This design was run with modified .lib files in place of the original ASAP7 PDK's. Gate delays, capacitances and power were changed (see the excerpt below), so these are not the results of the original ASAP7. The PDK's .lef, .gds and wire RC files are unchanged.

[config.mk]
export PLATFORM = asap7
export DESIGN_NAME = stroke_phase_detector_flat
export DESIGN_NICKNAME = d
export VERILOG_FILES = /design/src/rtl/stroke_phase_detector_if.sv /design/src/rtl/stroke_phase_detector.sv /design/src/flat_wrapper.sv
export SDC_FILE = /design/constraint.sdc
export NUM_CORES = 1
export LEC_CHECK = 0
export ABC_AREA = 1
export BC_NLDM_LIB_FILES = /design/modified/asap7sc7p5t_AO_RVT_FF_nldm_211120.lib /design/modified/asap7sc7p5t_INVBUF_RVT_FF_nldm_220122.lib /design/modified/asap7sc7p5t_OA_RVT_FF_nldm_211120.lib /design/modified/asap7sc7p5t_SIMPLE_RVT_FF_nldm_211120.lib /design/modified/asap7sc7p5t_SEQ_RVT_FF_nldm_220123.lib
export BUFFER_PORTS_ARGS = -buffer_cell BUFx2_ASAP7_75t_R
export CAP_MARGIN = 20
export CORE_MARGIN = 1.2
export CORE_UTILIZATION = 60
export CORNER = BC
export DETAILED_ROUTE_END_ITERATION = 7
export PLACE_DENSITY = 0.8
export REMOVE_ABC_BUFFERS = 1
export SLEW_MARGIN = 20
export SYNTH_ARGS = -nofsm -noshare
export SYNTH_HDL_FRONTEND = slang
export SYNTH_SLANG_ARGS = --single-unit
[constraint.sdc]
# times in ps, capacitances in fF
create_clock -name clk -period 785 [get_ports clk]
set_input_delay 39.25 -clock clk [delete_from_list [all_inputs] [get_ports clk]]
set_output_delay 39.25 -clock clk [all_outputs]
set_load 2 [all_outputs]
[src/rtl/stroke_phase_detector_if.sv]
// Signal bundle between the flywheel sensor path and the drive/recovery counter.
// The master modport is the detector side; slave is the sensor/consumer side.
interface stroke_phase_detector_if;
  logic        sensor_in;
  logic        start_drive;
  logic        start_recovery;
  logic        phase;
  logic [31:0] interval;
  logic        interval_valid;
  logic        stalled;

  modport master (
    input  sensor_in,
    output start_drive,
    output start_recovery,
    output phase,
    output interval,
    output interval_valid,
    output stalled
  );

  modport slave (
    output sensor_in,
    input  start_drive,
    input  start_recovery,
    input  phase,
    input  interval,
    input  interval_valid,
    input  stalled
  );
endinterface

[src/rtl/stroke_phase_detector.sv]
// Classifies flywheel tick-interval trends into drive/recovery phase changes and
// emits mutually exclusive one-cycle start pulses for the downstream counter.
module stroke_phase_detector #(
  parameter int unsigned DEBOUNCE = 16,
  parameter int unsigned HYST     = 4,
  parameter int unsigned CONFIRM  = 2,
  parameter int unsigned TIMEOUT  = 50000000
) (
  input logic                    clk,
  input logic                    reset,
  stroke_phase_detector_if.master bus
);

  typedef enum logic [1:0] {StIdle, StDrive, StRecovery} state_e;

  localparam int unsigned DebW = (DEBOUNCE > 1) ? $clog2(DEBOUNCE) : 1;
  localparam int unsigned ConfW = $clog2(CONFIRM + 1);
  localparam logic [DebW-1:0]  DebLast    = DebW'(DEBOUNCE - 1);
  localparam logic [ConfW-1:0] ConfMax    = ConfW'(CONFIRM);
  localparam logic [31:0]      TimeoutVal = 32'(TIMEOUT);
  localparam logic [32:0]      Hyst33     = 33'(HYST);

  state_e state_q, state_d;

  logic            sync1_q, sync2_q;
  logic [DebW-1:0] deb_cnt_q, deb_cnt_d;
  logic            filt_q, filt_d;
  logic            tick;

  logic [31:0] cnt_q, cnt_d;
  logic [31:0] interval_q, interval_d;
  logic        valid_q;
  logic [31:0] prev_q, prev_d;
  logic        have_prev_q, have_prev_d;
  logic        timeout_hit;

  logic [ConfW-1:0] conf_q, conf_d, conf_n;
  logic             dir_q, dir_d;  // pending direction: 1 = ACC, 0 = DEC
  logic             acc, dec, acc_eff, dec_eff;
  logic             sd_d, sr_d, sd_q, sr_q;

  always_ff @(posedge clk or negedge reset) begin
    if (!reset) begin
      sync1_q <= 1'b0;
      sync2_q <= 1'b0;
    end else begin
      sync1_q <= bus.sensor_in;
      sync2_q <= sync1_q;
    end
  end

  // Filtered level flips only after DEBOUNCE consecutive differing samples.
  always_comb begin
    filt_d    = filt_q;
    deb_cnt_d = deb_cnt_q;
    tick      = 1'b0;
    if (sync2_q == filt_q) begin
      deb_cnt_d = '0;
    end else if (deb_cnt_q == DebLast) begin
      filt_d    = sync2_q;
      deb_cnt_d = '0;
      tick      = sync2_q;
    end else begin
      deb_cnt_d = deb_cnt_q + DebW'(1);
    end
  end

  always_comb begin
    cnt_d       = (cnt_q == 32'hFFFF_FFFF) ? cnt_q : cnt_q + 32'd1;
    interval_d  = interval_q;
    if (tick) begin
      cnt_d      = '0;
      interval_d = cnt_q;
    end
    timeout_hit = (cnt_q == TimeoutVal) && !tick;
  end

  assign acc     = valid_q && have_prev_q &&
                   (({1'b0, interval_q} + Hyst33) < {1'b0, prev_q});
  assign dec     = valid_q && have_prev_q &&
                   ({1'b0, interval_q} > ({1'b0, prev_q} + Hyst33));
  assign acc_eff = acc;
  assign dec_eff = dec && (state_q != StIdle);

  always_comb begin
    state_d     = state_q;
    conf_d      = conf_q;
    conf_n      = conf_q;
    dir_d       = dir_q;
    prev_d      = prev_q;
    have_prev_d = have_prev_q;
    sd_d        = 1'b0;
    sr_d        = 1'b0;
    if (timeout_hit) begin
      state_d     = StIdle;
      have_prev_d = 1'b0;
      conf_d      = '0;
    end else if (valid_q) begin
      prev_d      = interval_q;
      have_prev_d = 1'b1;
      if (acc_eff || dec_eff) begin
        if (dir_q == acc_eff) begin
          conf_n = (conf_q == ConfMax) ? conf_q : conf_q + ConfW'(1);
        end else begin
          conf_n = ConfW'(1);
        end
        dir_d  = acc_eff;
        conf_d = conf_n;
        if (conf_n == ConfMax) begin
          if (acc_eff && (state_q != StDrive)) begin
            state_d = StDrive;
            sd_d    = 1'b1;
            conf_d  = '0;
          end else if (dec_eff && (state_q == StDrive)) begin
            state_d = StRecovery;
            sr_d    = 1'b1;
            conf_d  = '0;
          end
        end
      end
    end
  end

  always_ff @(posedge clk or negedge reset) begin
    if (!reset) begin
      deb_cnt_q   <= '0;
      filt_q      <= 1'b0;
      cnt_q       <= '0;
      interval_q  <= '0;
      valid_q     <= 1'b0;
      prev_q      <= '0;
      have_prev_q <= 1'b0;
      conf_q      <= '0;
      dir_q       <= 1'b0;
      state_q     <= StIdle;
      sd_q        <= 1'b0;
      sr_q        <= 1'b0;
    end else begin
      deb_cnt_q   <= deb_cnt_d;
      filt_q      <= filt_d;
      cnt_q       <= cnt_d;
      interval_q  <= interval_d;
      valid_q     <= tick;
      prev_q      <= prev_d;
      have_prev_q <= have_prev_d;
      conf_q      <= conf_d;
      dir_q       <= dir_d;
      state_q     <= state_d;
      sd_q        <= sd_d;
      sr_q        <= sr_d;
    end
  end

  assign bus.start_drive    = sd_q;
  assign bus.start_recovery = sr_q;
  assign bus.phase          = (state_q == StDrive);
  assign bus.stalled        = (state_q == StIdle);
  assign bus.interval       = interval_q;
  assign bus.interval_valid = valid_q;

endmodule

[src/flat_wrapper.sv]
// flat-port wrapper written by rule: the top's interface ports become plain ports
module stroke_phase_detector_flat 
#(
  parameter int unsigned DEBOUNCE = 16,
  parameter int unsigned HYST     = 4,
  parameter int unsigned CONFIRM  = 2,
  parameter int unsigned TIMEOUT  = 50000000
)
  (clk, reset, bus_sensor_in, bus_start_drive, bus_start_recovery, bus_phase, bus_interval, bus_interval_valid, bus_stalled);
  stroke_phase_detector_if bus_i ();
  input logic clk;
  input logic reset;
  input wire logic [$bits(bus_i.sensor_in)-1:0] bus_sensor_in;
  output wire logic [$bits(bus_i.start_drive)-1:0] bus_start_drive;
  output wire logic [$bits(bus_i.start_recovery)-1:0] bus_start_recovery;
  output wire logic [$bits(bus_i.phase)-1:0] bus_phase;
  output wire logic [$bits(bus_i.interval)-1:0] bus_interval;
  output wire logic [$bits(bus_i.interval_valid)-1:0] bus_interval_valid;
  output wire logic [$bits(bus_i.stalled)-1:0] bus_stalled;
  assign bus_i.sensor_in = bus_sensor_in;
  assign bus_start_drive = bus_i.start_drive;
  assign bus_start_recovery = bus_i.start_recovery;
  assign bus_phase = bus_i.phase;
  assign bus_interval = bus_i.interval;
  assign bus_interval_valid = bus_i.interval_valid;
  assign bus_stalled = bus_i.stalled;
  stroke_phase_detector #(.DEBOUNCE(DEBOUNCE), .HYST(HYST), .CONFIRM(CONFIRM), .TIMEOUT(TIMEOUT)) u_core (.clk(clk), .reset(reset), .bus(bus_i));
endmodule
[asap7_excerpts/config.mk]
# Excerpt of asap7/config.mk
# The design's config.mk overrides what is set with ?=.
export DONT_USE_CELLS          = *x1p*_ASAP7* *xp*_ASAP7*
export DONT_USE_CELLS          += SDF* ICG*
export IO_PLACER_H             ?= M4
export IO_PLACER_V             ?= M5
export MIN_ROUTING_LAYER       ?= M2
export MIN_CLK_ROUTING_LAYER   ?= M4
export MAX_ROUTING_LAYER       ?= M7
[asap7_excerpts/tech.lef]
# Excerpt of asap7/lef/asap7_tech_1x_201209.lef
LAYER M2
  TYPE ROUTING ;
  DIRECTION HORIZONTAL ;
  WIDTH 0.018 ;
  PITCH 0.045 0.036 ;
END M2
LAYER M3
  TYPE ROUTING ;
  DIRECTION VERTICAL ;
  PITCH 0.036 ;
  WIDTH 0.018 ;
END M3
LAYER M4
  TYPE ROUTING ;
  DIRECTION HORIZONTAL ;
  PITCH 0.048 ;
  WIDTH 0.024 ;
END M4
LAYER M5
  TYPE ROUTING ;
  DIRECTION VERTICAL ;
  PITCH 0.048 ;
  WIDTH 0.024 ;
END M5
LAYER M6
  TYPE ROUTING ;
  DIRECTION HORIZONTAL ;
  PITCH 0.064 ;
  WIDTH 0.032 ;
END M6
LAYER M7
  TYPE ROUTING ;
  DIRECTION VERTICAL ;
  PITCH 0.064 ;
  WIDTH 0.032 ;
  TYPE ROUTING ;
  DIRECTION VERTICAL ;
END M7
# Excerpt of asap7/lef/asap7sc7p5t_28_R_1x_220121a.lef
SITE asap7sc7p5t
  CLASS CORE ;
  SIZE 0.054 BY 0.270 ;
END asap7sc7p5t
[asap7_excerpts/setRC.tcl]
# Excerpt of asap7/setRC.tcl
# kohm/um and fF/um, for estimates until the routed wires are extracted.
set_layer_rc -layer M2 -resistance 4.62311E-02 -capacitance 1.84542E-01
set_layer_rc -layer M3 -resistance 3.63251E-02 -capacitance 1.53955E-01
set_layer_rc -layer M4 -resistance 2.03083E-02 -capacitance 1.89434E-01
set_layer_rc -layer M5 -resistance 1.93005E-02 -capacitance 1.71593E-01
set_layer_rc -layer M6 -resistance 1.18619E-02 -capacitance 1.76146E-01
set_layer_rc -layer M7 -resistance 1.25311E-02 -capacitance 1.47030E-01
set_wire_rc -signal -resistance 3.23151E-02 -capacitance 1.73323E-01
set_wire_rc -clock -resistance 5.13971E-02 -capacitance 1.44549E-01
[asap7_excerpts/modified/cells.lib]
/* modified .lib (not the original values) */
/* An excerpt, not the whole library; the values are the modified ones that the flow read. It holds,
   for a selection of cell families, the type with the most total area after synthesis (run 1). It
   also covers part of the worst setup path after synthesis (run 1). Delay tables are given for some
   arcs of that path, cut to the rows and columns near its slews and loads. Further tables are
   examples, with their first few index points only. All files have the units and conditions of the
   first. Other cells, attributes and tables are omitted. */
/* /design/modified/asap7sc7p5t_AO_RVT_FF_nldm_211120.lib (modified) */
library (asap7sc7p5t_AO_RVT_FF_nldm_211120) {
  delay_model : table_lookup;
  capacitive_load_unit (1,ff);
  leakage_power_unit : "1pW";
  time_unit : "1ps";
  voltage_unit : "1V";
  nom_voltage : 0.77;
  lu_table_template (delay_template_7x7_x1) {
    variable_1 : input_net_transition;
    variable_2 : total_output_net_capacitance;
  }
  cell (AOI21x1_ASAP7_75t_R) {
    area : 0.11664;
    leakage_power () {
      value : 115.533;
    }
    pin (Y) {
      direction : output;
      function : "(!A1 * !B) + (!A2 * !B)";
      timing () {
        related_pin : "A2";
        timing_sense : negative_unate;
        timing_type : combinational;
        cell_fall (delay_template_7x7_x1) {
          index_1 ("20, 40");
          index_2 ("1.44, 2.88, 5.76");
          values ( \
            "10.3483, 13.7071, 19.8452", \
            "12.6496, 16.555, 23.507" \
          );
        }
      }
    }
    pin (A1) {
      direction : input;
      capacitance : 1.11581;
    }
    pin (A2) {
      direction : input;
      capacitance : 0.980793;
    }
    pin (B) {
      direction : input;
      capacitance : 1.11746;
    }
  }
}
/* /design/modified/asap7sc7p5t_INVBUF_RVT_FF_nldm_220122.lib (modified) */
library (asap7sc7p5t_INVBUF_RVT_FF_nldm_211120) {
  lu_table_template (delay_template_7x7_x1) {
    variable_1 : input_net_transition;
    variable_2 : total_output_net_capacitance;
  }
  cell (BUFx2_ASAP7_75t_R) {
    area : 0.0729;
    leakage_power () {
      value : 99.1556;
    }
    pin (Y) {
      direction : output;
      function : "A";
      timing () {
        related_pin : "A";
        timing_sense : positive_unate;
        timing_type : combinational;
        cell_rise (delay_template_7x7_x1) {
          index_1 ("5, 10");
          index_2 ("1.44, 2.88, 5.76");
          values ( \
            "17.3246, 20.4468, 25.9833", \
            "19.4062, 22.5206, 28.0604" \
          );
        }
      }
    }
    pin (A) {
      direction : input;
      capacitance : 0.559731;
    }
  }
  cell (INVx1_ASAP7_75t_R) {
    area : 0.04374;
    leakage_power () {
      value : 63.2754;
    }
    pin (Y) {
      direction : output;
      function : "!A";
      timing () {
        related_pin : "A";
        timing_sense : negative_unate;
        timing_type : combinational;
        cell_rise (delay_template_7x7_x1) {
          index_1 ("5, 10, 20");
          index_2 ("0.72, 1.44");
          values ( \
            "6.79544, 9.37931", \
            "8.72925, 11.5796", \
            "11.466, 15.2521" \
          );
        }
      }
    }
    pin (A) {
      direction : input;
      capacitance : 0.793111;
    }
  }
}
/* /design/modified/asap7sc7p5t_OA_RVT_FF_nldm_211120.lib (modified) */
library (asap7sc7p5t_OA_RVT_FF_nldm_211120) {
  lu_table_template (delay_template_7x7_x1) {
    variable_1 : input_net_transition;
    variable_2 : total_output_net_capacitance;
  }
  cell (OAI21x1_ASAP7_75t_R) {
    area : 0.11664;
    leakage_power () {
      value : 97.9848;
    }
    pin (Y) {
      direction : output;
      function : "(!A1 * !A2) + (!B)";
      timing () {
        related_pin : "A2";
        timing_sense : negative_unate;
        timing_type : combinational;
        cell_fall (delay_template_7x7_x1) {
          index_1 ("40, 80");
          index_2 ("1.44, 2.88, 5.76, 11.52");
          values ( \
            "15.5962, 20.3852, 28.7619, 44.0418", \
            "19.0487, 25.1458, 35.3643, 52.7641" \
          );
        }
      }
    }
    pin (A1) {
      direction : input;
      capacitance : 1.06572;
    }
    pin (A2) {
      direction : input;
      capacitance : 0.927871;
    }
    pin (B) {
      direction : input;
      capacitance : 1.18585;
    }
  }
}
/* /design/modified/asap7sc7p5t_SIMPLE_RVT_FF_nldm_211120.lib (modified) */
library (asap7sc7p5t_SIMPLE_RVT_FF_nldm_250407) {
  lu_table_template (delay_template_7x7) {
    variable_1 : input_net_transition;
    variable_2 : total_output_net_capacitance;
  }
  power_lut_template (power_template_7x7) {
    variable_1 : input_transition_time;
    variable_2 : total_output_net_capacitance;
  }
  cell (AND3x1_ASAP7_75t_R) {
    area : 0.08748;
    cell_leakage_power : 61.2582;
    leakage_power () {
      value : 61.2582;
    }
    pin (Y) {
      direction : output;
      function : "(A * B * C)";
      timing () {
        related_pin : "A";
        timing_sense : positive_unate;
        timing_type : combinational;
        cell_rise (delay_template_7x7) {
          index_1 ("5, 10, 20, 40");
          index_2 ("1.44, 2.88");
          values ( \
            "19.0132, 23.5521", \
            "20.3023, 24.8341", \
            "22.9007, 27.4469", \
            "26.4088, 31.0722" \
          );
        }
      }
    }
    pin (A) {
      direction : input;
      capacitance : 0.757854;
    }
    pin (B) {
      direction : input;
      capacitance : 0.710439;
    }
    pin (C) {
      direction : input;
      capacitance : 0.748684;
    }
  }
  cell (MAJx2_ASAP7_75t_R) {
    area : 0.13122;
    cell_leakage_power : 133.707;
    leakage_power () {
      value : 133.707;
    }
    pin (Y) {
      direction : output;
      function : "(A * B) + (A * C) + (B * C)";
      timing () {
        related_pin : "A";
        timing_sense : positive_unate;
        timing_type : combinational;
        cell_rise (delay_template_7x7) {
          index_1 ("5, 10");
          index_2 ("1.44, 2.88, 5.76");
          values ( \
            "22.4394, 25.911, 31.8501", \
            "24.3896, 27.8559, 33.7805" \
          );
        }
      }
    }
    pin (A) {
      direction : input;
      capacitance : 0.501668;
    }
    pin (B) {
      direction : input;
      capacitance : 0.950532;
    }
    pin (C) {
      direction : input;
      capacitance : 0.818566;
    }
  }
  cell (NAND2x1_ASAP7_75t_R) {
    area : 0.08748;
    cell_leakage_power : 132.901;
    leakage_power () {
      value : 132.901;
    }
    pin (Y) {
      direction : output;
      function : "(!A) + (!B)";
      timing () {
        related_pin : "B";
        timing_sense : negative_unate;
        timing_type : combinational;
        cell_rise (delay_template_7x7) {
          index_1 ("20, 40, 80");
          index_2 ("0.72, 1.44, 2.88, 5.76");
          values ( \
            "10.7494, 13.7388, 18.4733, 26.7697", \
            "14.2628, 18.1793, 24.3948, 34.1186", \
            "19.5271, 24.684, 32.8321, 45.7036" \
          );
        }
      }
      internal_power () {
        related_pin : "B";
        rise_power (power_template_7x7) {
          index_1 ("5, 10, 20");
          index_2 ("0.72, 1.44, 2.88");
          values ( \
            "0.33928, 0.370942, 0.399913", \
            "0.309443, 0.336914, 0.368866", \
            "0.298895, 0.315329, 0.337376" \
          );
        }
      }
    }
    pin (A) {
      direction : input;
      capacitance : 0.992662;
    }
    pin (B) {
      direction : input;
      capacitance : 0.994106;
    }
  }
  cell (NAND3x1_ASAP7_75t_R) {
    area : 0.16038;
    pin (Y) {
      direction : output;
      function : "(!A) + (!B) + (!C)";
      timing () {
        related_pin : "A";
        timing_sense : negative_unate;
        timing_type : combinational;
        cell_rise (delay_template_7x7) {
          index_1 ("20, 40");
          index_2 ("0.72, 1.44, 2.88, 5.76, 11.52");
          values ( \
            "11.9753, 14.8376, 19.484, 27.9261, 44.4003", \
            "15.8104, 19.5194, 25.5515, 35.2116, 51.7563" \
          );
        }
      }
    }
    pin (A) {
      direction : input;
      capacitance : 1.30703;
    }
    pin (B) {
      direction : input;
      capacitance : 1.2714;
    }
    pin (C) {
      direction : input;
      capacitance : 1.22674;
    }
  }
  cell (NOR2x1_ASAP7_75t_R) {
    area : 0.08748;
    cell_leakage_power : 76.149;
    leakage_power () {
      value : 76.149;
    }
    pin (Y) {
      direction : output;
      function : "(!A * !B)";
      internal_power () {
        related_pin : "B";
        rise_power (power_template_7x7) {
          index_1 ("5, 10, 20");
          index_2 ("0.72, 1.44, 2.88");
          values ( \
            "0.798404, 0.816856, 0.831695", \
            "0.77789, 0.793192, 0.813357", \
            "0.774265, 0.782029, 0.794889" \
          );
        }
      }
    }
    pin (A) {
      direction : input;
      capacitance : 0.871552;
    }
    pin (B) {
      direction : input;
      capacitance : 0.883352;
    }
  }
  cell (NOR2x2_ASAP7_75t_R) {
    area : 0.1458;
    pin (Y) {
      direction : output;
      function : "(!A * !B)";
      timing () {
        related_pin : "B";
        timing_sense : negative_unate;
        timing_type : combinational;
        cell_fall (delay_template_7x7) {
          index_1 ("40, 80");
          index_2 ("2.88, 5.76, 11.52");
          values ( \
            "20.5101, 28.1861, 40.213", \
            "26.3102, 36.4322, 52.3012" \
          );
        }
      }
    }
    pin (A) {
      direction : input;
      capacitance : 1.68665;
    }
    pin (B) {
      direction : input;
      capacitance : 1.78126;
    }
  }
  cell (OR5x1_ASAP7_75t_R) {
    area : 0.11664;
    cell_leakage_power : 65.3419;
    leakage_power () {
      value : 65.3419;
    }
    pin (Y) {
      direction : output;
      function : "(A) + (B) + (C) + (D) + (E)";
      timing () {
        related_pin : "A";
        timing_sense : positive_unate;
        timing_type : combinational;
        cell_rise (delay_template_7x7) {
          index_1 ("5, 10, 20");
          index_2 ("0.72, 1.44, 2.88");
          values ( \
            "15.8822, 18.7198, 23.8693", \
            "17.8948, 20.732, 25.8938", \
            "21.2239, 24.0915, 29.274" \
          );
        }
      }
    }
    pin (A) {
      direction : input;
      capacitance : 0.612727;
    }
    pin (B) {
      direction : input;
      capacitance : 0.564276;
    }
    pin (C) {
      direction : input;
      capacitance : 0.562112;
    }
    pin (D) {
      direction : input;
      capacitance : 0.56255;
    }
    pin (E) {
      direction : input;
      capacitance : 0.606581;
    }
  }
  cell (TIEHIx1_ASAP7_75t_R) {
    area : 0.04374;
    cell_leakage_power : 1.59132;
    leakage_power () {
      value : 1.59132;
    }
    pin (H) {
      direction : output;
      function : "1";
    }
  }
  cell (XOR2x2_ASAP7_75t_R) {
    area : 0.16038;
    cell_leakage_power : 263.392;
    leakage_power () {
      value : 263.392;
    }
    pin (Y) {
      direction : output;
      function : "(A * !B) + (!A * B)";
      timing () {
        related_pin : "A";
        timing_sense : non_unate;
        timing_type : combinational;
        cell_rise (delay_template_7x7) {
          index_1 ("5, 10");
          index_2 ("1.44, 2.88");
          values ( \
            "35.9105, 39.9295", \
            "38.1916, 42.217" \
          );
        }
      }
    }
    pin (A) {
      direction : input;
      capacitance : 0.796661;
    }
    pin (B) {
      direction : input;
      capacitance : 0.865392;
    }
  }
}
/* /design/modified/asap7sc7p5t_SEQ_RVT_FF_nldm_220123.lib (modified) */
library (asap7sc7p5t_SEQ_RVT_FF_nldm_220123) {
  lu_table_template (delay_template_7x7) {
    variable_1 : input_net_transition;
    variable_2 : total_output_net_capacitance;
  }
  power_lut_template (passive_power_template_7x1) {
    variable_1 : input_transition_time;
  }
  cell (DFFASRHQNx1_ASAP7_75t_R) {
    area : 0.37908;
    leakage_power () {
      value : 217.365;
    }
    pin (QN) {
      direction : output;
      function : "IQN";
      timing () {
        related_pin : "CLK";
        timing_sense : non_unate;
        timing_type : rising_edge;
        cell_rise (delay_template_7x7) {
          index_1 ("5, 10");
          index_2 ("1.44, 2.88, 5.76, 11.52");
          values ( \
            "67.9993, 77.7931, 94.0521, 121.71", \
            "70.5617, 80.3601, 96.6158, 124.336" \
          );
        }
      }
    }
    pin (CLK) {
      direction : input;
      capacitance : 0.488057;
      internal_power () {
        when : "(!D * !RESETN * !SETN * !QN)";
        rise_power (passive_power_template_7x1) {
          index_1 ("5, 10");
          values ( \
            "0.44823, 0.441744" \
          );
        }
      }
    }
    pin (D) {
      direction : input;
      capacitance : 0.604726;
    }
    pin (RESETN) {
      direction : input;
      capacitance : 0.778822;
    }
    pin (SETN) {
      direction : input;
      capacitance : 1.12953;
    }
    ff (IQN,IQNN) {
      clear : "!SETN";
      clocked_on : "CLK";
      next_state : "!D";
      preset : "!RESETN";
    }
  }
}
Results with the modified .lib:
### Use of the excerpt's cells after synthesis (run 1)

Cells by type
* DFFASRHQNx1: number 112, total area 42.457 um^2
* NAND2x1: number 195, total area 17.059 um^2
* NAND3x1: number 85, total area 13.632 um^2
* NOR2x1: number 126, total area 11.022 um^2
* AOI21x1: number 85, total area 9.914 um^2
* OAI21x1: number 76, total area 8.865 um^2
* AND3x1: number 89, total area 7.786 um^2
* INVx1: number 172, total area 7.523 um^2
* NOR2x2: number 28, total area 4.082 um^2
* BUFx2: number 34, total area 2.479 um^2
* XOR2x2: number 4, total area 0.642 um^2
* OR5x1: number 5, total area 0.583 um^2
* MAJx2: number 3, total area 0.394 um^2
* TIEHIx1: number 1, total area 0.044 um^2
* other types (24): number 265, total area 28.912 um^2
* all cells: number 1280, total area 155.394 um^2

### Worst setup path after synthesis (run 1), arc by arc

OpenSTA, ideal clock, no wires.

* path kind: register -> register
* launch clock arrival: 0.0 ps

Arcs
* DFFASRHQNx1: timing arc CLK->QN, transitions rise->rise, slew at the input 0.0 ps, fanout 5, load capacitance 5.55 fF, arc delay 90.3 ps, output arrival 90.3 ps
* NOR2x2: timing arc B->Y, transitions rise->fall, slew at the input 71.7 ps, fanout 5, load capacitance 5.71 fF, arc delay 34.6 ps, output arrival 124.9 ps
* NAND2x2: timing arc B->Y, transitions fall->rise, slew at the input 41.6 ps, fanout 5, load capacitance 6.08 fF, arc delay 25.4 ps, output arrival 150.3 ps
* NOR2x1: timing arc A->Y, transitions rise->fall, slew at the input 34.0 ps, fanout 2, load capacitance 1.99 fF, arc delay 24.5 ps, output arrival 174.8 ps
* NAND2x1: timing arc B->Y, transitions fall->rise, slew at the input 27.8 ps, fanout 3, load capacitance 2.87 fF, arc delay 20.7 ps, output arrival 195.5 ps
* NOR2x1: timing arc B->Y, transitions rise->fall, slew at the input 25.5 ps, fanout 2, load capacitance 2.61 fF, arc delay 22.4 ps, output arrival 217.9 ps
* NAND3x1: timing arc A->Y, transitions fall->rise, slew at the input 26.8 ps, fanout 5, load capacitance 4.75 fF, arc delay 27.3 ps, output arrival 245.2 ps
* OAI21x1: timing arc A2->Y, transitions rise->fall, slew at the input 42.5 ps, fanout 3, load capacitance 3.18 fF, arc delay 21.6 ps, output arrival 266.8 ps
* NAND3x1: timing arc A->Y, transitions fall->rise, slew at the input 34.2 ps, fanout 1, load capacitance 0.76 fF, arc delay 14.9 ps, output arrival 281.7 ps
* AND3x1: timing arc A->Y, transitions rise->rise, slew at the input 18.4 ps, fanout 2, load capacitance 2.22 fF, arc delay 24.9 ps, output arrival 306.6 ps
* NAND2x1: timing arc B->Y, transitions rise->fall, slew at the input 18.3 ps, fanout 3, load capacitance 2.73 fF, arc delay 13.9 ps, output arrival 320.5 ps
* NOR2x1: timing arc B->Y, transitions fall->rise, slew at the input 18.6 ps, fanout 2, load capacitance 2.17 fF, arc delay 19.2 ps, output arrival 339.7 ps
* AOI21x1: timing arc A2->Y, transitions rise->fall, slew at the input 25.8 ps, fanout 2, load capacitance 2.30 fF, arc delay 13.1 ps, output arrival 352.8 ps
* OAI21x1: timing arc B->Y, transitions fall->rise, slew at the input 17.9 ps, fanout 2, load capacitance 1.68 fF, arc delay 11.7 ps, output arrival 364.5 ps
* AND3x1: timing arc A->Y, transitions rise->rise, slew at the input 22.0 ps, fanout 2, load capacitance 2.06 fF, arc delay 25.2 ps, output arrival 389.7 ps
* NAND2x1: timing arc B->Y, transitions rise->fall, slew at the input 17.3 ps, fanout 1, load capacitance 2.04 fF, arc delay 11.7 ps, output arrival 401.5 ps
* NAND2x2: timing arc B->Y, transitions fall->rise, slew at the input 15.5 ps, fanout 1, load capacitance 0.60 fF, arc delay 8.3 ps, output arrival 409.7 ps

* arrival: 409.7 ps
* data required time: 759.9 ps
* slack: 350.2 ps

Results with the modified .lib:
==> reports/summary.log, run 1 <==
INFO  route          drc=0
INFO  setup_path     r2r_slack=254ps
INFO  cells_and_area layout_net_count=1395
INFO  logic_synthesis synth_top_flop_cell=DFFASRHQNx1_ASAP7_75t_R
INFO  logic_synthesis synth_largest_type_area_fraction=0.2732
INFO  power          leak_pwr=136.7nW
INFO  die            die_outline_area=342.0um^2
INFO  clocking       clk-insertion-delay-late=76ps
INFO  logic_synthesis number_of_storage_elements_in_the_synthesis_netlist=112
INFO  route          route.layer.m2.wl=1194um
INFO  logic_synthesis post_synth_most_frequent_cells=195 x NAND2x1_ASAP7_75t_R, 172 x INVx1_ASAP7_75t_R, 126 x NOR2x1_ASAP7_75t_R
INFO  global_route   first_global_vias=9948
INFO  placed_design  hpwl=2478um
INFO  clocking       post_cts_sizing=0
INFO  global_route   grt_max_degree=74
INFO  setup_path     timing.rr.end=u_core.conf_q[0]
INFO  timing         period_minus_slack=531.3ps
INFO  power          power.density=2086mW/mm^2
INFO  placed_design  port-buffer-count=39
INFO  logic_synthesis synth.avg_cell_area=0.1214um^2
INFO  hold_path      holdCritPathClass=input port to flip-flop
INFO  setup_path     crit_fanout=11
INFO  route          routed_wirelength=3120um
INFO  setup_path     crit_start=u_core.bus.interval[2]
INFO  cells_and_area n_antenna_cell=0
INFO  setup_path     cp.arrival=584ps
INFO  setup_path     cp.required=838ps
INFO  clocking       root_buffer=BUFx4_ASAP7_75t_R
INFO  hold_path      holdPathEnd=u_core.sync1_q
INFO  logic_synthesis synth_top_area_cells=DFFASRHQNx1_ASAP7_75t_R 27%, NAND2x1_ASAP7_75t_R 11%, NAND3x1_ASAP7_75t_R 8.8%, NOR2x1_ASAP7_75t_R 7.1%, AOI21x1_ASAP7_75t_R 6.4%
INFO  clocking       tritoncts.num_buffers=9
INFO  hold_path      worst_hold_path.num_cells=5
INFO  clocking       worst_setup_hold_path_clk_slew=42ps
INFO  timing         skew=8.315ps
INFO  die            initial_util=0.6082
INFO  placed_design  placedCellCount=1488
INFO  logic_synthesis synthArstFlopShare=1.000
INFO  die            die-width=18.49um
INFO  hold_path      start_point_of_the_worst_hold_path=bus_sensor_in
INFO  logic_synthesis synth_cell_types=38
INFO  timing         unrepaired_setup_endpoints_after_global_routing=false
INFO  global_route   grt.total_usage=0.1107
INFO  setup_path     crit_end_element=flip-flop
INFO  placed_design  rd_place_congestion=0.5919
INFO  logic_synthesis synthMostInstantiatedCell=NAND2x1_ASAP7_75t_R
INFO  clocking       cts_tree=done
INFO  route          m4_wirelength=290um
INFO  timing         setup_viol_count_final=0
INFO  timing         period_share=0.6768
INFO  route          routed_wire_length_per_instance=2.059um
INFO  clocking       cts.sink_count=112
INFO  route          antenna_left=0
INFO  route          dr_wl_m3=1598um
INFO  global_route   grt_pass1_wl=4959um
INFO  timing         max_freq=1.882GHz
INFO  logic_synthesis netlist_area=155.4um^2
INFO  cells_and_area area_growth=6.146%
INFO  cells_and_area fill_cells=1384
INFO  clocking       clk_path_buf_depth=2
INFO  clocking       cts_post_setup_buffers_inserted=0
INFO  setup_path     worst_reg2reg_path_length_in_cells=18
INFO  die            io-pin-count=40
INFO  logic_synthesis ys_warnings=1
INFO  timing         worst_slew_pin_slew=215.0ps
INFO  timing         worst_slew_margin_rel=0.3281
INFO  clocking       ctsHtreeMaxLevel=3
INFO  die            fp.dieH=18.49um
INFO  die            core.rowCount=59
INFO  run_status     outcome=finished clean
INFO  cells_and_area post_route_cells_drive_above_1_share=0.1432
INFO  global_route   grt.overflow.total=0
INFO  logic_synthesis synth-seq-area-share=0.2732
INFO  route          drt_first_pass_iters=4
INFO  cells_and_area post_layout_nonfiller_instances=1515
INFO  flow_run       drv_cap=0
INFO  logic_synthesis syn-instance-count=1280
INFO  timing         hold_violations=0
INFO  timing         finalMaxSlewViolations=0
INFO  route          avgViaCountPerCell=7.301
INFO  setup_path     start_kind=flip-flop
INFO  route          route.top_layer_used=M5
INFO  power          vdd.ir_drop.worst=0.001904V
INFO  setup_path     timing_worst_setup_path_type=flip-flop to flip-flop
INFO  route          detailroute.via_count=11061
INFO  cells_and_area fin_util=0.6456
INFO  route          starting_drc_count_in_detailed_routing=249
INFO  die            floorplan.core_area=255.5um^2
INFO  logic_synthesis synth_largest_area_cell=DFFASRHQNx1_ASAP7_75t_R
INFO  setup_path     worst_r2r_start=u_core.bus.interval[2]
[routing by layer]
metal | up-vias | global-route usage
M4 | 51 | 0.01513
M3 | 648 | 0.2347
M1 | 4277 | -
M2 | 6085 | 0.2720
M6 | 0 | 0
M5 | 0 | 0.01389
M7 | - | 0
[registers in the layout, summed over array words and instances (netlist names)]
register / cells
u_core.bus.interval: 32
u_core.cnt_q: 32
u_core.prev_q: 32
u_core.deb_cnt_q: 4
u_core.conf_q: 2
u_core.state_q: 2
u_core.bus.interval_valid: 1
u_core.bus.start_drive: 1
u_core.bus.start_recovery: 1
u_core.dir_q: 1
u_core.filt_q: 1
u_core.have_prev_q: 1
u_core.sync1_q: 1
u_core.sync2_q: 1
[layout by cell type, fill, tap and decap left out, drive strengths merged, types with 4 or more instances in the layout]
master / count
AOI211: 7
NAND2: 212
AND4: 13
OA21: 13
DFFASRHQN: 112
NOR3: 5
OR5: 5
XOR2: 4
AND5: 7
AOI22: 4
AND3: 90
INV: 179
AND2: 42
AOI21: 85
NOR2: 154
OAI21: 76
BUF: 63
AO21: 104
TIEHI: 112
NAND3: 90
[cells by family after synthesis]
| logic type | synth area share |
|---|---|
| compound gates | 0.2076 |
| xor+xnor | 0.006193 |
| fa+ha+maj | 0.002533 |
| buf+inv | 0.08613 |
| flops | 0.2732 |
| other cells | 0.0002815 |
| simple gates | 0.4240 |
[power by group]
| part | total, W | internal (W) | switching (W) |
|---|---|---|---|
| combinational | 0.0000258 | 0.00000907 | 0.0000166 |
| sequential | 0.000172 | 0.000168 | 0.00000381 |
| clock | 0.000147 | 0.0000539 | 0.0000928 |
| total | 0.000344 | 0.000231 | 0.000113 |
[critical path, stage by stage (launching register included)]
cell and delay, ps:
DFFASRHQNx1_ASAP7_75t_R 115, NOR2x2_ASAP7_75t_R 37, NAND2x2_ASAP7_75t_R 34, NOR2x2_ASAP7_75t_R 54, NAND3x1_ASAP7_75t_R 46, NAND2x1_ASAP7_75t_R 24
NAND2x1_ASAP7_75t_R 20, NAND2x1_ASAP7_75t_R 10, NAND2x1_ASAP7_75t_R 12, NAND2x1_ASAP7_75t_R 11, NOR2x2_ASAP7_75t_R 16, AND2x4_ASAP7_75t_R 19
NAND2x2_ASAP7_75t_R 8, NAND2x2_ASAP7_75t_R 13, NOR2x2_ASAP7_75t_R 22, INVx1_ASAP7_75t_R 13, AND3x1_ASAP7_75t_R 24, NAND2x1_ASAP7_75t_R 13
NAND2x2_ASAP7_75t_R 9
[through the flow]
step	hold slack (ps)	cell area [um^2]	setup slack [ps]	setup TNS, ps	total power, W
2_1_floorplan	10.85	154.6	-37.32	-1120	0.0001923
6_report	17.20	164.9	253.7	0	0.0003440
4_1_cts	15.59	164.3	259.1	0	0.0003421
3_3_place_gp	37.86	161.3	282.3	0	0.0001989
3_5_place_dp	38.03	161.3	274.9	0	0.0001991
5_1_grt	13.31	164.9	234.5	0	0.0003526
[layout make-up]
cell class                      instances  area [um^2]  share of cell area
Timing Repair Buffer                   54        4.505             0.02731
Sequential cell                       112        42.46              0.2574
Clock inverter                          7        1.458            0.008839
Clock buffer                            9       0.9185            0.005569
Tap cell                              118        3.441             0.02086
Multi-Input combinational cell        928        99.57              0.6036
Inverter                              175        7.698             0.04667
Tie cell                              112        4.899             0.02970
[what timing repair did]
action / 4_1_cts / 5_1_grt
endpoints found under the setup margin: 0 / 0
hold endpoints to repair: 62 / 0
hold buffers: 9 / 0
[how the worst max path moves through the flow]
stage / endpoint
floorplan: u_core.prev_q[0]
global placement: u_core.conf_q[0]
detailed placement: u_core.conf_q[0]
CTS: u_core.conf_q[0]
global route: u_core.conf_q[0]
finish: u_core.conf_q[0]
Power figures use the tool's default switching activity.
==> run 2, diff against run 1 <==
ABC_AREA = 0   (was 1)
clock period = 530 ps   (was 785 ps; I/O delays follow)
Results with the modified .lib:
==> reports/summary.log, run 2 <==
INFO  run_status     outcome=finished clean
INFO  clocking       worst_setup_hold_path_clk_slew=36ps [-6 ps]
INFO  timing         skew=6.253ps [-2.061 ps]
INFO  clocking       cts_post_setup_buffers_inserted=0 [unchanged]
INFO  timing         finalMaxSlewViolations=0 [unchanged]
INFO  setup_path     worst_r2r_start=u_core.bus.interval[6]
INFO  setup_path     crit_end_element=flip-flop
INFO  logic_synthesis synth_top_area_cells=DFFASRHQNx1_ASAP7_75t_R 32%, OA21x2_ASAP7_75t_R 7.4%, NAND2x1_ASAP7_75t_R 5.6%, OR3x1_ASAP7_75t_R 4.8%, XNOR2x2_ASAP7_75t_R 4.4%
INFO  placed_design  placedCellCount=1264 [-15%]
INFO  timing         final_ws_setup=11.11ps [-242.6 ps]
INFO  route          avgViaCountPerCell=7.908 [+8.3%]
INFO  logic_synthesis synthMostInstantiatedCell=DFFASRHQNx1_ASAP7_75t_R
INFO  global_route   grt_max_degree=49 [-34%]
INFO  logic_synthesis synth.avg_cell_area=0.1327um^2 [+9.3%]
INFO  logic_synthesis synth_simple_gate_area_share=0.2768 [-0.1472]
INFO  power          power.density=3588mW/mm^2 [+72%]
INFO  power          comb_power_share=0.071 [-0.004]
INFO  clocking       ctsHtreeMaxLevel=3 [unchanged]
INFO  cells_and_area post_route_cells_drive_above_1_share=0.3446 [+0.2015]
INFO  global_route   grt.overflow.total=0 [unchanged]
INFO  clocking       cts.sink_count=112 [unchanged]
INFO  logic_synthesis number_of_storage_elements_in_the_synthesis_netlist=112 [unchanged]
INFO  logic_synthesis synth_cell_types=46 [+21%]
INFO  power          swShare=0.2770 [-0.05194]
INFO  timing         unrepaired_setup_endpoints_after_global_routing=false
INFO  logic_synthesis synth-seq-area-share=0.3161 [+0.04292]
INFO  logic_synthesis synth_largest_area_cell=DFFASRHQNx1_ASAP7_75t_R
INFO  placed_design  hpwl=2176um [-12%]
INFO  logic_synthesis share_of_the_synthesized_area_in_compound_gates_ao_oa_aoi_oai=0.2553 [+0.04771]
INFO  power          clockPowerShare=0.452 [+0.026]
INFO  setup_path     cp_cell_sequence=OR5x1 > OR4x1 > BUFx3 > OR4x1 > XNOR2x2 > XOR2x2 > AND4x1 > AND3x1 > AO221x1 > AO21x2 > AND5x1 > OA31x2
INFO  setup_path     crit_fanout=11 [unchanged]
INFO  die            io-pin-count=40 [unchanged]
INFO  die            die-width=17.36um [-6.1%]
INFO  placed_design  port-buffer-count=39 [unchanged]
INFO  logic_synthesis synth_xor_area_frac=0.07545 [+0.06926]
INFO  cells_and_area fin_util=0.6870 [+0.04139]
INFO  setup_path     crit_top_cell=OR4x1_ASAP7_75t_R
INFO  power          leak_pwr=119.7nW [-12%]
INFO  cells_and_area post_layout_nonfiller_instances=1289 [-15%]
INFO  route          detailroute.via_count=10194 [-7.8%]
INFO  route          drt_first_pass_iters=4 [unchanged]
INFO  hold_path      holdCritPathClass=input port to asynchronous set/reset pin
INFO  power          power_frac_seq=0.477 [-0.022]
INFO  timing         worst_slew_margin_rel=0.5707 [+0.2426]
INFO  power          internal_power=0.0003872W [+68%]
INFO  timing         period_share=0.9790 [+0.3023]
INFO  global_route   grt.total_usage=0.1130 [+0.002286]
INFO  cells_and_area layout.area.seq=42.46um^2 [unchanged]
INFO  die            floorplan.core_area=217.3um^2 [-15%]
INFO  route          drc=0 [unchanged]
INFO  flow_run       drv_cap=0 [unchanged]
INFO  cells_and_area area_growth=11.16%
INFO  logic_synthesis ys_warnings=1 [unchanged]
INFO  setup_path     cp.buffers_inverters=1 [unchanged]
INFO  route          antenna_left=0 [unchanged]
INFO  power          vdd.ir_drop.worst=0.002948V [+55%]
INFO  route          routed_wire_length_per_instance=2.196um [+6.6%]
INFO  logic_synthesis netlist_area=134.3um^2 [-14%]
INFO  setup_path     timing.critical_path.slowest_cell_delay=79ps [-36 ps]
INFO  logic_synthesis synthArstFlopShare=1.000 [unchanged]
INFO  logic_synthesis post_synth_most_frequent_cells=112 x DFFASRHQNx1_ASAP7_75t_R, 98 x OA21x2_ASAP7_75t_R, 86 x NAND2x1_ASAP7_75t_R
INFO  setup_path     crit_start=u_core.bus.interval[6]
INFO  die            initial_util=0.6180 [+0.009790]
INFO  cells_and_area n_antenna_cell=0 [unchanged]
INFO  placed_design  placement.setup.worst_slack=23.47ps [-251.5 ps]
INFO  timing         period_minus_slack=518.9ps [-12.36 ps]
INFO  logic_synthesis synth_fa_ha_area_frac=0.004885 [+0.002352]
INFO  setup_path     cp.arrival=570ps [-14 ps]
INFO  cells_and_area fill_cells=1176 [-15%]
INFO  logic_synthesis syn-instance-count=1012 [-21%]
INFO  global_route   grt_pass1_wl=4487um [-9.5%]
INFO  logic_synthesis synth_largest_type_area_fraction=0.3161 [+0.04292]
INFO  setup_path     crit_path_top_delay_cell=DFFASRHQNx1_ASAP7_75t_R
INFO  logic_synthesis synth_top_flop_cell=DFFASRHQNx1_ASAP7_75t_R
INFO  setup_path     start_kind=flip-flop
INFO  clocking       clk-insertion-delay-late=74ps [-3 ps]
INFO  logic_synthesis largest_family_of_logic_cells_by_synthesized_area=simple AND/OR/NAND/NOR gates
INFO  cells_and_area multi_input_area=82.26um^2 [-17%]
INFO  global_route   first_global_vias=8945 [-10%]
INFO  timing         worst_slew_pin_slew=137.4ps [-77.63 ps]
INFO  timing         hold_violations=0 [unchanged]
INFO  power          power=0.0005357W [+56%]
INFO  clocking       cts_tree=done
INFO  timing         setup_viol_count_final=0 [unchanged]
INFO  die            die_outline_area=301.4um^2 [-12%]
INFO  setup_path     cp.required=581ps [-256 ps]
INFO  placed_design  rd_place_congestion=0.5965 [+0.78%]
INFO  clocking       tritoncts.num_buffers=9 [unchanged]
INFO  die            core.rowCount=54 [-8.5%]
INFO  route          routed_wirelength=2831um [-9.3%]
INFO  clocking       root_buffer=BUFx4_ASAP7_75t_R
INFO  cells_and_area layout.cells.most_common_list=112 x DFFASRHQNx1_ASAP7_75t_R, 112 x TIEHIx1_ASAP7_75t_R, 98 x OA21x2_ASAP7_75t_R
INFO  die            fp.dieH=17.36um [-6.1%]
INFO  power          netSwitchingPower=0.0001484W [+31%]
INFO  setup_path     timing_worst_setup_path_type=flip-flop to flip-flop
INFO  setup_path     critical_path.top_delay_family=simple AND/OR/NAND/NOR gates
INFO  timing         max_freq=1.927GHz [+2.4%]
INFO  route          starting_drc_count_in_detailed_routing=332 [+33%]
INFO  timing         aggregate_negative_setup_slack=0ps [unchanged]
INFO  clocking       clk_path_buf_depth=2 [unchanged]
INFO  cells_and_area layout_net_count=1179 [-15%]
==> run 2: changes by cell type after synthesis, moves of 71 or more <==
cell / change
OA21x2_ASAP7_75t_R: +85
NOR2x1_ASAP7_75t_R: -94
OR3x1_ASAP7_75t_R: +73
AO21x1_ASAP7_75t_R: -71
NAND2x1_ASAP7_75t_R: -109
NAND3x1_ASAP7_75t_R: -79
INVx1_ASAP7_75t_R: -89
==> run 2: cell type report <==
cell class                      instances  area share
Tie cell                              112     0.03282
Tap cell                              108     0.02110
Clock inverter                          4    0.006055
Multi-Input combinational cell        738      0.5510
Clock buffer                           12     0.01094
Inverter                               83     0.02442
Sequential cell                       112      0.2844
Timing Repair Buffer                  120     0.06924
==> run 2: final timing paths <==
path	cells past startpoint	to	slack (ps)
max in group asynchronous	7	u_core.bus.interval[26]	442
setup reg to reg	12	u_core.conf_q[1]	11
hold / removal	5	u_core.cnt_q[3]	6
hold reg to reg	1	u_core.sync2_q	53
min in group clk	5	u_core.sync1_q	10
setup / recovery	12	u_core.conf_q[1]	11
==> run 2: worst register-to-register path, delay by kind of cell (launching register included) <==
family          cells  stage delay [ps]
simple gates        6              222
xor+xnor            2               81
compound gates      3               81
flops               1               79
buf+inv             1               35
==> run 2: per-stage QoR <==
step,cell area (um^2),hold WS [ps]
4_1_cts,149.3,5.888
5_1_grt,149.3,5.057
2_1_floorplan,133.2,-1.898
6_report,149.3,5.503
3_5_place_dp,146.1,24.54
3_3_place_gp,145.5,25.13
==> run 2: layer usage <==
metal	wire length (um)	vias up	track usage	part of all wire
M6	0	0	0	0
M7	0	-	0	0
M2	1043	5681	0.2877	0.37
M5	39	0	0.01661	0.014
M1	-	3813	-	-
M3	1403	660	0.2282	0.50
M4	344	40	0.01823	0.12
==> run 2: kinds of logic (layout without fill, tap and decap cells) <==
group / after synthesis / after routing
and+or+nand+nor: 390 / 390
adders and majority gates: 5 / 5
xor gates and xnor gates: 63 / 63
other: 1 / 112
buffers and inverters: 161 / 219
AOI/OAI and AO/OA: 280 / 280
DFF: 112 / 112
==> run 2: repair_timing <==
item	in CTS	in global routing
resized for setup	0	0
hold buffers	9	0
endpoints found under the hold margin	66	0
==> run 2: power by group through the flow <==
stage	combinational, W	clock, W	sequential (W)
global route	0.0000403	0.000251	0.000256
global placement	0.0000327	0	0.000263
floorplan	0.0000240	0	0.000262
detailed placement	0.0000359	0	0.000263
CTS	0.0000378	0.000244	0.000255
finish	0.0000382	0.000242	0.000255
==> run 3, diff against run 2 <==
CORE_ASPECT_RATIO = 0.8   (was unset)
Results with the modified .lib:
==> reports/summary.log, run 3 (synthesis gave the netlist of run 2 again) <==
INFO  cells_and_area fill_cells=1159 [-1.4%]
INFO  run_status     outcome=finished clean
INFO  global_route   grt.overflow.total=0 [unchanged]
INFO  setup_path     cp.arrival=565ps [-5 ps]
INFO  timing         setup_viol_count_final=0 [unchanged]
INFO  timing         worst_slew_margin_rel=0.5603 [-0.01038]
INFO  setup_path     timing.rr.end=u_core.conf_q[1]
INFO  die            io-pin-count=40 [unchanged]
INFO  cells_and_area layout.area.seq=42.46um^2 [unchanged]
INFO  placed_design  port-buffer-count=39 [unchanged]
INFO  hold_path      holdCritPathClass=input port to flip-flop
INFO  route          starting_drc_count_in_detailed_routing=322 [-3.0%]
INFO  global_route   grt.total_usage=0.1161 [+0.003111]
INFO  setup_path     cp.required=583ps [about the same]
INFO  flow_run       drv_cap=0 [unchanged]
INFO  clocking       worst_setup_hold_path_clk_slew=37ps [about the same]
INFO  setup_path     crit_fanout=20 [+9]
INFO  cells_and_area final_area=148.4um^2 [-0.58%]
INFO  power          vdd.ir_drop.worst=0.001810V [-39%]
INFO  placed_design  hpwl=2154um [-0.99%]
INFO  clocking       root_buffer=BUFx4_ASAP7_75t_R
INFO  timing         max_freq=1.950GHz [+1.2%]
INFO  hold_path      holdPathEnd=u_core.sync1_q
INFO  cells_and_area n_antenna_cell=0 [unchanged]
INFO  clocking       cts_tree=done
INFO  power          leak_pwr=119.5nW [-0.13%]
INFO  clocking       clk-insertion-delay-late=74ps [about the same]
INFO  clocking       cts.sink_count=112 [unchanged]
INFO  setup_path     r2r_slack=17ps [+6 ps]
INFO  timing         finalMaxSlewViolations=0 [unchanged]
INFO  hold_path      worst_hold_path.num_cells=5
INFO  power          power=0.0004931W [-8.0%]
INFO  cells_and_area layout_net_count=1180 [+0.085%]
INFO  setup_path     timing_worst_setup_path_type=flip-flop to flip-flop
INFO  timing         aggregate_negative_setup_slack=0ps [unchanged]
INFO  timing         worst_slew_pin_slew=140.7ps [+3.320 ps]
INFO  global_route   grt_pass1_wl=4544um [+1.3%]
INFO  timing         period_minus_slack=512.9ps [-6.031 ps]
INFO  route          drc=0 [unchanged]
INFO  global_route   first_global_vias=8781 [-1.8%]
INFO  route          routed_wire_length_per_instance=2.260um [+2.9%]
INFO  cells_and_area multi_input_area=82.26um^2 [unchanged]
INFO  power          power.density=3322mW/mm^2 [-7.4%]
INFO  die            core.rowCount=49 [-9.3%]
INFO  setup_path     crit_end_element=flip-flop
INFO  die            fp.dieH=15.78um [-9.1%]
INFO  timing         skew=7.130ps [+0.8764 ps]
INFO  setup_path     worst_reg2reg_path_length_in_cells=13 [+1]
INFO  global_route   grt_max_degree=58 [+18%]
INFO  cells_and_area layout.cells.most_common_list=112 x DFFASRHQNx1_ASAP7_75t_R, 112 x TIEHIx1_ASAP7_75t_R, 98 x OA21x2_ASAP7_75t_R
INFO  die            floorplan.core_area=220.0um^2 [+1.3%]
INFO  setup_path     start_kind=flip-flop
INFO  die            initial_util=0.6103 [-0.007699]
INFO  cells_and_area post_route_cells_drive_above_1_share=0.3452 [+0.0005545]
INFO  clocking       ctsHtreeMaxLevel=3 [unchanged]
INFO  route          antenna_left=0 [unchanged]
INFO  placed_design  detailed_place.area=145.5um^2 [-0.44%]
INFO  die            die-width=19.13um [+10%]
INFO  timing         unrepaired_setup_endpoints_after_global_routing=false
INFO  clocking       clk_path_buf_depth=2 [unchanged]
INFO  route          routed_wirelength=2893um [+2.2%]
INFO  route          avgViaCountPerCell=8.060 [+1.9%]
INFO  die            die_outline_area=301.8um^2 [+0.15%]
INFO  clocking       tritoncts.num_buffers=9 [unchanged]
INFO  timing         hold_violations=0 [unchanged]
INFO  placed_design  rd_place_congestion=0.5921 [-0.74%]
INFO  clocking       post_cts_sizing=0 [unchanged]
INFO  cells_and_area area_growth=10.52%
INFO  setup_path     worst_r2r_start=u_core.prev_q[4]
INFO  hold_path      start_point_of_the_worst_hold_path=bus_sensor_in
INFO  route          detailroute.via_count=10317 [+1.2%]
INFO  route          drt_first_pass_iters=4 [unchanged]
INFO  timing         period_share=0.9677 [-0.01138]
## run 3: cell types whose count changed in the layout (fill, tap and decap cells not counted), sizes merged
cell,change
CKINVDC,-1
BUF,-2
INV,+4
## run 3: area by class of cell
class	instances	area share
multi-input combinational	738	0.5542
sequential	112	0.2861
timing repair buffer	121	0.07033
tie	112	0.03301
inverter	83	0.02456
tap	98	0.01925
clock inverter	7	0.006385
clock buffer	9	0.006189
## run 3: through the flow
| step | std cells | utilization | setup slack [ps] | hold WS [ps] |
|---|---|---|---|---|
| CTS | 1278 | 0.6721 | 23.29 | 5.711 |
| floorplan | 1045 | - | -98.57 | -1.898 |
| detailed placement | 1254 | 0.6610 | 30.90 | 25.44 |
| global route | 1280 | 0.6745 | 7.083 | 2.044 |
| global placement | 1254 | 0.6610 | 36.79 | 25.17 |
| finish | 1280 | 0.6745 | 17.14 | 6.340 |
## run 3: worst max-delay path by stage
| stage | from | to | slack, ps | depth (start not counted) |
|---|---|---|---|---|
| global route | u_core.prev_q[3] | u_core.conf_q[1] | 7 | 12 |
| CTS | u_core.bus.interval[6] | u_core.conf_q[1] | 23 | 12 |
| detailed placement | u_core.prev_q[12] | u_core.conf_q[1] | 31 | 12 |
| floorplan | u_core.prev_q[2] | u_core.conf_q[1] | -99 | 11 |
| global placement | u_core.bus.interval[6] | u_core.conf_q[1] | 37 | 12 |
| finish | u_core.prev_q[4] | u_core.conf_q[1] | 17 | 13 |
## run 3: layer usage
metal | vias to the layer above | global-route usage | wire (um)
M7 | - | 0 | 0
M6 | 0 | 0 | 0
M5 | 0 | 0.01586 | 43
M4 | 61 | 0.02537 | 429
M3 | 800 | 0.2207 | 1358
M2 | 5640 | 0.3058 | 1062
M1 | 3816 | - | -
## run 3: repair_timing
item	4_1_cts	5_1_grt
hold buffers	8	0
hold endpoints to repair	58	0
setup buffers	0	0
## run 3: worst max-delay path, cell delays in order (launching register included)
cell,delay (ps)
DFFASRHQNx1_ASAP7_75t_R,81
OR4x1_ASAP7_75t_R,46
BUFx3_ASAP7_75t_R,41
NOR3x1_ASAP7_75t_R,63
BUFx3_ASAP7_75t_R,38
AO31x2_ASAP7_75t_R,18
AOI22x1_ASAP7_75t_R,10
AO211x2_ASAP7_75t_R,19
AO22x1_ASAP7_75t_R,18
OA211x2_ASAP7_75t_R,33
OR4x1_ASAP7_75t_R,39
AND2x2_ASAP7_75t_R,25
NOR3x1_ASAP7_75t_R,17
OA31x2_ASAP7_75t_R,33
## run 3: report_power, final
part | internal, W | switching, W | total [W] | leakage (nW)
Combinational | 0.0000185 | 0.0000219 | 0.0000405 | 105
Sequential | 0.000247 | 0.00000690 | 0.000254 | 12.9
Clock | 0.0000738 | 0.000125 | 0.000199 | 1.92
